<file path="src/rtl/mips_ifetch.sv">
// Instruction-fetch stage: owns the PC, reads a 1-cycle-latency instruction memory
// and hands each word to the core over a valid/ready handshake, with redirect support.
module mips_ifetch #(
    parameter int unsigned ADDR_W   = 8,
    parameter logic [31:0] RESET_PC = 32'h0000_0000
) (
    input  logic              sys_clk,
    input  logic              sys_rst,
    output logic              imem_en,
    output logic [ADDR_W-1:0] imem_addr,
    input  logic [31:0]       imem_rdata,
    output logic [31:0]       ir,
    output logic [31:0]       ir_pc,
    output logic              ir_valid,
    input  logic              ir_ready,
    input  logic              redirect,
    input  logic [31:0]       redirect_pc,
    output logic [31:0]       fetch_cnt
);

    localparam int unsigned DATA_W = 32;

    typedef enum logic [1:0] {
        S_FETCH = 2'd0,
        S_WAIT  = 2'd1,
        S_VALID = 2'd2
    } state_e;

    state_e              state_q, state_d;
    logic [DATA_W-1:0]   pc_q, pc_d;
    logic [DATA_W-1:0]   ir_q, ir_d;
    logic [DATA_W-1:0]   ir_pc_q, ir_pc_d;
    logic                ir_valid_q, ir_valid_d;
    logic [DATA_W-1:0]   fetch_cnt_q, fetch_cnt_d;
    logic                handshake;
    logic                unused_rpc_bits;

    // Word alignment discards the low byte-offset bits of the redirect target.
    assign unused_rpc_bits = ^redirect_pc[1:0];

    assign handshake = (state_q == S_VALID) && ir_ready;

    // State and datapath registers
    always_ff @(posedge sys_clk) begin
        if (sys_rst) begin
            state_q     <= S_FETCH;
            pc_q        <= RESET_PC;
            ir_q        <= '0;
            ir_pc_q     <= '0;
            ir_valid_q  <= 1'b0;
            fetch_cnt_q <= '0;
        end else begin
            state_q     <= state_d;
            pc_q        <= pc_d;
            ir_q        <= ir_d;
            ir_pc_q     <= ir_pc_d;
            ir_valid_q  <= ir_valid_d;
            fetch_cnt_q <= fetch_cnt_d;
        end
    end

    // Next-state and datapath update; redirect overrides the normal flow
    always_comb begin
        state_d     = state_q;
        pc_d        = pc_q;
        ir_d        = ir_q;
        ir_pc_d     = ir_pc_q;
        ir_valid_d  = ir_valid_q;
        fetch_cnt_d = fetch_cnt_q + DATA_W'(handshake);

        case (state_q)
            S_FETCH: begin
                state_d = S_WAIT;
            end
            S_WAIT: begin
                ir_d       = imem_rdata;
                ir_pc_d    = pc_q;
                pc_d       = pc_q + 32'd4;
                ir_valid_d = 1'b1;
                state_d    = S_VALID;
            end
            S_VALID: begin
                if (ir_ready) begin
                    ir_valid_d = 1'b0;
                    state_d    = S_WAIT;
                end
            end
            default: begin
                state_d = S_FETCH;
            end
        endcase

        if (redirect) begin
            pc_d       = {redirect_pc[31:2], 2'b00};
            ir_d       = ir_q;
            ir_pc_d    = ir_pc_q;
            ir_valid_d = 1'b0;
            state_d    = S_FETCH;
        end
    end

    // Memory strobe: a fetch issues in FETCH or alongside an accepted handshake
    always_comb begin
        imem_en = 1'b0;
        if (!sys_rst && !redirect) begin
            imem_en = (state_q == S_FETCH) || handshake;
        end
    end

    assign imem_addr = pc_q[ADDR_W+1:2];
    assign ir        = ir_q;
    assign ir_pc     = ir_pc_q;
    assign ir_valid  = ir_valid_q;
    assign fetch_cnt = fetch_cnt_q;

endmodule

</file>
<file path="config.mk">
export PLATFORM = ihp-sg13g2
export DESIGN_NAME = mips_ifetch
export DESIGN_NICKNAME = d
export VERILOG_FILES = /design/src/rtl/mips_ifetch.sv
export SDC_FILE = /design/constraint.sdc
export NUM_CORES = 1
export LEC_CHECK = 0
export BUFFER_PORTS_ARGS = -buffer_cell sg13g2_buf_2
export CAP_MARGIN = 5
export CORE_MARGIN = 22
export CORE_UTILIZATION = 54
export CTS_CLUSTER_SIZE = 4
export DETAILED_ROUTE_END_ITERATION = 12
export GPL_TIMING_DRIVEN = 0
export PLACE_DENSITY_LB_ADDON = 0.25
export SKIP_LAST_GASP = 1
export SLEW_MARGIN = 10
export SYNTH_ARGS = -nofsm -noshare
export SYNTH_HDL_FRONTEND = slang
export SYNTH_SLANG_ARGS = --single-unit
</file>
<file path="constraint.sdc">
create_clock -name sys_clk -period 1.85 [get_ports sys_clk]
set_clock_uncertainty 0.1 [all_clocks]
set_input_delay 0.37 -clock sys_clk [delete_from_list [all_inputs] [get_ports sys_clk]]
set_output_delay 0.37 -clock sys_clk [all_outputs]
set_load 0.03 [all_outputs]
</file>
==> qor_table.md, run 1 <==
| Result | Reported | Unit |
|:---|:---|:---|
| Simple logic cell fraction of the synthesized area | 22.5 | % |
| Maximum vdd drop | 6550 | µV |
| Port Buffer Count | 167 | - |
| Cells after synthesis | 692 | - |
| Max-fanout violation count | 1 | - |
| Area added between synthesis and finish | 36.9 | % |
| Maximum root-to-sink buffer count | 3 | - |
| Setup Fix Bufs, Post-CTS | 0 | - |
| Relative contribution of the clock network to total power | 46.1 | % |
| Result of the run | finished with violations | - |
| Global-route wire length before repair | 40000 | µm |
| Max-Cap Viols | 0 | - |
| Pins over their slew limit | 0 | - |
| Portion of netlist area occupied by mux cells | 0.478 | % |
| Critical path's slowest cell | sg13g2_dfrbpq_1 | - |
| Initial core utilization | 54.7 | % |
| Syn Area/Cell | 16.5 | µm² |
| Antenna diode count | 0 | - |
| Final count of negative-setup-slack endpoints | 0 | - |
| Data required, critical path | 1990 | ps |
| WP depth | 9 | - |
| Parity-gate share of the synthesized area counting xor and xnor cells | 5.61 | % |
| Layout filler cell count | 949 | - |
| Path depth of the worst reg2reg path | 9 | - |
| DRC | 0 | - |
| Vias per Instance | 5.37 | - |
| Footprint of the multi-input gates | 4510 | µm² |
| Area of the core | 20800 | µm² |
| Die width | 189 | µm |
| Number of top-level design ports | 174 | - |
| Critical path type | register to register | - |
| Worst hold-check path type | input pin to register | - |
| Number of DRC markers after the initial detailed-route iteration | 240 | - |
| Clock sinks | 127 | - |
| Number of hold buffers added after CTS | 0 | - |
| Top post-synthesis cells by area | sg13g2_dfrbpq_1 (55%), sg13g2_nand2_1 (9.8%), sg13g2_a21oi_1 (7.7%) | - |
| Pwr/cell area | 501 | nW/µm² |
| Mapped Area | 11400 | µm² |
| Number of distinct library cell variants in the gate-level netlist after synthesis | 31 | - |
| Proportion of layout cells with a drive suffix above 1 | 21.8 | % |
| Final hold vios | 0 | - |
| Buffers & Inverters on Critical Path | 4 | - |
| Number of synthesis warnings | 1 | - |
| Latest clock arrival within the worst-skew pair | 370 | ps |
| Count of cells along the worst hold path | 3 | - |
| Antenna violations before repair | 0 | - |
| Final core utilization | 74.9 | % |
| Gr usage total | 9.77 | % |
| Full die area | 35800 | µm² |
| CP Capture Type | register | - |
| Maximum number of pins on one net before global-route repair | 17 | - |
| CTS H-tree lvls | 5 | - |
| Launching element type of the critical path | register | - |
| NumNets Final | 1140 | - |
| Number of routed nets with antenna violations | 0 | - |
| WL final | 26400 | µm |
| Share of Yosys cell area claimed by the top area cell type | 54.6 | % |
| Worst-path cell chain | nand3b_1 -> buf_4 -> nor4_1 -> nand3_1 -> buf_2 -> buf_4 -> buf_1 -> or3_1 -> a21oi_1 | - |
| TritonCTS clock tree | built | - |
| Row Count | 38 | - |
| Leakage power | 428 | nW |
| Compound-Gate Fraction of Synth Area | 11.0 | % |
| WL/cell | 24.6 | µm |
| Combinational power share | 4.5 | % |
| Number of well taps | 0 | - |
| Vias in the first global route | 5754 | - |
| Number of flip-flops and latches in the synthesized netlist | 127 | - |
| Internal power | 6.50 | mW |
| Register cell area after layout | 6220 | µm² |
| First-pass detailed-route iteration total | 5 | - |
| Primary flip-flop cell chosen by synthesis mapping | sg13g2_dfrbpq_1 | - |
| Combinational family with the most area after synthesis | simple AND/OR/NAND/NOR gates | - |
| Crit path arrival time | 1820 | ps |
| Hold Worst Slack | 72.4 | ps |
| Maximum clock frequency | 0.594 | GHz |
| Weighted congestion at the end of routability-driven global placement | 0.590 | - |
| Number of vias in the routed layout | 5746 | - |
| CTS resizes | 0 | - |
| Commonest cells post-synth | sg13g2_nand2_1 (154), sg13g2_dfrbpq_1 (127), sg13g2_a21oi_1 (97) | - |
| Transition time at the pin with the least slew margin | 418 | ps |
| Post-synthesis cell type with the largest combined area | sg13g2_dfrbpq_1 | - |
| Most numerous cell on the critical path | sg13g2_buf_4 | - |
| Critical path's largest stage delay | 220 | ps |
| Final worst path period share | 90.9 | % |
| Violations in the final reports | max-fanout violations | - |
| Switching power total | 1.30 | mW |
| Shortest clock period the worst path allows after layout | 1680 | ps |
| GR Overflow Total | 0 | - |
| Setup repair after global routing missed its margin | false | - |
| Sequential fraction of design power | 49.4 | % |
| Leading cell type by number of instances after synthesis | sg13g2_nand2_1 | - |
| Switching fraction of total power | 16.7 | % |
| Post-detailed-placement half-perimeter wirelength | 20400 | µm |
| Cell family contributing the most delay on the critical path | simple AND/OR/NAND/NOR gates | - |
| Total CTS buffers | 49 | - |
| Critical Path Fanout Max | 8 | - |
| Reg clk slew, reported paths | 20 | ps |
| Part of the Yosys area used for sequential elements | 54.6 | % |
| Die boundary height | 189 | µm |
| Max transition margin | 83.3 | % |
| Buffer cell driving the clock tree root | sg13g2_buf_8 | - |
## kinds of logic after synthesis
group / after synthesis
AO/OA/AOI/OAI: 138
XOR/XNOR: 44
buffers and inverters: 82
flip-flops: 127
multiplexers: 3
other: 2
AND/OR/NAND/NOR: 296
## layout by cell type (no fill, tap or decap), types with 17 or more instances in the layout
| cell type | instances |
|---|---|
| sg13g2_buf_2 | 171 |
| sg13g2_nand2_1 | 154 |
| sg13g2_dfrbpq_1 | 127 |
| sg13g2_tiehi | 127 |
| sg13g2_a21oi_1 | 97 |
| sg13g2_buf_1 | 86 |
| sg13g2_o21ai_1 | 40 |
| sg13g2_nor2_1 | 36 |
| sg13g2_buf_8 | 35 |
| sg13g2_xnor2_1 | 29 |
| sg13g2_inv_1 | 20 |
| sg13g2_nand4_1 | 19 |
| sg13g2_nand3_1 | 17 |
## flip-flops by register name (all words and copies together), names as in the netlist
name and flops:
ir_pc 30, pc_q 30, state_q 2, ir 32, fetch_cnt 32, ir_valid 1
## power by group through the flow
stage | clock, mW | sequential, mW | combinational, mW
CTS | 3.61 | 3.86 | 0.347
global route | 3.75 | 3.86 | 0.387
global placement | 0 | 3.88 | 0.323
floorplan | 0 | 3.90 | 0.173
detailed placement | 0 | 3.88 | 0.345
finish | 3.60 | 3.86 | 0.351
## worst paths after layout
path,startpoint,end,slack [ps]
worst max-delay path,state_q[0],fetch_cnt[21],170
worst max register to register,state_q[0],fetch_cnt[21],170
worst min-delay path,imem_rdata[18],ir[18],70
worst min register to register,ir[18],ir[18],200
## layout make-up
| type | instances | area share [%] |
|---|---|---|
| buffer | 63 | 3.47 |
| sequential | 127 | 39.9 |
| clock buffer | 49 | 9.65 |
| timing repair buffer | 202 | 11.3 |
| clock inverter | 1 | 0.0349 |
| inverter | 19 | 0.663 |
| tie | 129 | 6.00 |
| multi-input combinational | 481 | 28.9 |
## per-stage QoR
stage	worst slack (ps)	instances	total power, mW	cell area, µm²	setup TNS [ps]
finish	168	1071	7.81	15600	0
detailed placement	-1.17	1021	4.23	14100	-1.68
floorplan	381	819	4.07	12300	0
CTS	146	1071	7.82	15600	0
global placement	169	986	4.20	13800	0
global route	44.5	1071	8.00	15600	0
## per-layer routing
layer	global-route usage, %	wire length [µm]
Metal5	0	0
Metal4	0	572
Metal3	15.0	11500
Metal2	25.3	14300
## worst reg2reg max path, stage delays in order, from the launching register on
cell and delay, ps:
sg13g2_dfrbpq_1 220, sg13g2_nand3b_1 120, sg13g2_buf_4 110, sg13g2_nor4_1 210, sg13g2_nand3_1 150, sg13g2_buf_2 150
sg13g2_buf_4 90, sg13g2_buf_1 150, sg13g2_or3_1 180, sg13g2_a21oi_1 80
No activity file was read; power rests on OpenSTA's default activity.
==> run 2, diff against run 1 <==
--- a/config.mk
+++ b/config.mk
@@ -5,14 +5,16 @@
 export SDC_FILE = /design/constraint.sdc
 export NUM_CORES = 1
 export LEC_CHECK = 0
-export BUFFER_PORTS_ARGS = -buffer_cell sg13g2_buf_2
+export ABC_AREA = 0
 export CAP_MARGIN = 5
 export CORE_MARGIN = 22
-export CORE_UTILIZATION = 54
+export CORE_UTILIZATION = 60
 export CTS_CLUSTER_SIZE = 4
 export DETAILED_ROUTE_END_ITERATION = 12
+export DONT_BUFFER_PORTS = 1
 export GPL_TIMING_DRIVEN = 0
 export PLACE_DENSITY_LB_ADDON = 0.25
+export RECOVER_POWER = 25
 export SKIP_LAST_GASP = 1
 export SLEW_MARGIN = 10
 export SYNTH_ARGS = -nofsm -noshare
==> qor_table.md, run 2 (synthesis gave the netlist of run 1 again) <==
| Result | Reported | Unit |
|:---|:---|:---|
| Maximum vdd drop | 5290 | µV |
| Hold Worst Slack | 24.5 | ps |
| Violations in the final reports | max-fanout violations | - |
| Reg clk slew, reported paths | 40 | ps |
| Path depth of the worst reg2reg path | 9 | - |
| Launching element type of the critical path | register | - |
| Final TNS setup | 0 | ps |
| Most frequent cells in the layout | sg13g2_nand2_1 (154), sg13g2_dfrbpq_1 (127), sg13g2_tiehi (127) | - |
| Number of well taps | 0 | - |
| Initial core utilization | 61.0 | % |
| Most common library cell in the layout ignoring fill and taps | sg13g2_nand2_1 | - |
| Timing endpoint of the critical path | fetch_cnt[25] | - |
| Setup repair after global routing missed its margin | false | - |
| Weighted congestion at the end of routability-driven global placement | 0.584 | - |
| Layout filler cell count | 743 | - |
| Data required, critical path | 2040 | ps |
| Setup slack of the worst register-to-register path | 170 | ps |
| Reg-to-reg critical path startpoint | fetch_cnt[5] | - |
| Result of the run | finished with violations | - |
| Post-placement worst setup slack | 59.9 | ps |
| Pins over their slew limit | 0 | - |
| Shortest clock period the worst path allows after layout | 1680 | ps |
| Maximum clock frequency | 0.594 | GHz |
| NumNets Final | 1031 | - |
| Total CTS buffers | 49 | - |
| Clock sinks | 127 | - |
| Final worst path period share | 91.0 | % |
| Critical path type | register to register | - |
| Maximum number of pins on one net before global-route repair | 17 | - |
| Port Buffer Count | 0 | - |
| Number of DRC markers after the initial detailed-route iteration | 352 | - |
| Final hold vios | 0 | - |
| TritonCTS clock tree | built | - |
| Setup ws final | 167 | ps |
| Final count of negative-setup-slack endpoints | 0 | - |
| Metal2 routing resource usage after global routing | 27.9 | % |
| Number of routed nets with antenna violations | 0 | - |
| CP Capture Type | register | - |
| Gr usage total | 10.8 | % |
| Max-Cap Viols | 0 | - |
| Area of the core | 18700 | µm² |
| GR Overflow Total | 0 | - |
| Die boundary height | 182 | µm |
| Critical register-to-register path endpoint | fetch_cnt[25] | - |
| Antenna violations before repair | 0 | - |
| Critical Path Fanout Max | 8 | - |
| Vias in the first global route | 5603 | - |
| Worst hold-check path type | input pin to register | - |
| Setup Fix Bufs, Post-CTS | 0 | - |
| Leakage power | 362 | nW |
| Area added between synthesis and finish | 26.2 | % |
| Metal3 GRT Util | 16.1 | % |
| Global-route wire length before repair | 40400 | µm |
| Transition time at the pin with the least slew margin | 491 | ps |
| Max transition margin | 80.4 | % |
| Maximum root-to-sink buffer count | 3 | - |
| Grt Metal4 use | 0.667 | % |
| Die width | 182 | µm |
| Max-fanout violation count | 1 | - |
| First-pass detailed-route iteration total | 4 | - |
| Peak-usage layer in the global routing report | Metal2 | - |
| Crit path arrival time | 1880 | ps |
| Buffer cell driving the clock tree root | sg13g2_buf_4 | - |
| Number of top-level design ports | 174 | - |
| Launching instance or port of the critical path | fetch_cnt[5] | - |
| CTS H-tree lvls | 5 | - |
| WL final | 26600 | µm |
| Proportion of layout cells with a drive suffix above 1 | 6.86 | % |
| Full die area | 33000 | µm² |
| DRC | 0 | - |
| Vias per Instance | 5.75 | - |
| WL/cell | 27.6 | µm |
| Antenna diode count | 0 | - |
| Row Count | 36 | - |
| Latest clock arrival within the worst-skew pair | 430 | ps |
| Pwr/cell area | 437 | nW/µm² |
| Post-detailed-placement half-perimeter wirelength | 19900 | µm |
| Number of vias in the routed layout | 5534 | - |
## run 2: cell count changes in the layout (fill, tap and decap cells not counted), sizes merged
cell / change
buf: -167
dlygate4sd3: +58
## run 2: worst min path at each step
stage                         start          to  slack (ps)  cells past startpoint
finish               redirect_pc[3]     pc_q[3]          20                      3
global route         redirect_pc[3]     pc_q[3]          20                      3
CTS                 redirect_pc[25]    pc_q[25]           3                      2
detailed placement         pc_q[31]   ir_pc[31]         190                      2
global placement           pc_q[31]   ir_pc[31]         200                      2
floorplan                state_q[0]  state_q[0]         180                      1
## run 2: worst max-delay path, stage by stage (launching register included)
cell             delay [ps]
sg13g2_dfrbpq_1         270
sg13g2_buf_2            180
sg13g2_inv_1             80
sg13g2_nor4_2           180
sg13g2_nand3_1          120
sg13g2_buf_2            130
sg13g2_buf_4             90
sg13g2_buf_1            140
sg13g2_or3_1            170
sg13g2_a21oi_1           90
## run 2: area by class of cell
type	count	area (µm²)	share of cell area (%)
repair buffers	93	1200	8.35
clock buffers	49	856	5.96
flip-flops and latches	127	6220	43.3
tie cells	129	936	6.51
multi-input cells	481	4520	31.4
clock inverters	1	5.44	0.0379
inverters	19	103	0.719
plain buffers	63	532	3.70
## run 2: routing by layer
layer,wire (µm),part of all wire (%)
Metal2,14100,53
Metal3,11200,42
Metal4,1180,4.5
Metal5,56,0.21
## run 2: metrics by stage
| stage | total power [mW] | cell area [µm²] | cells | utilization [%] |
|---|---|---|---|---|
| after floorplan | 4.07 | 12300 | 819 | - |
| after global placement | 4.13 | 12300 | 819 | 65.9 |
| after detailed placement | 4.15 | 12600 | 852 | 67.2 |
| after CTS | 6.27 | 14300 | 957 | 76.6 |
| after global routing | 6.47 | 14400 | 962 | 77.0 |
| final | 6.28 | 14400 | 962 | 77.0 |
## run 2: what timing repair did
item                       CTS  global route
resized for setup            0             1
setup endpoints to repair    0             9
hold endpoints to repair    56             3
hold buffers                55             3
## run 2: power by group
group	switching [mW]	internal, mW
Clock	0.792	1.28
Combinational	0.186	0.139
Sequential	0.0796	3.80
Total	1.06	5.22
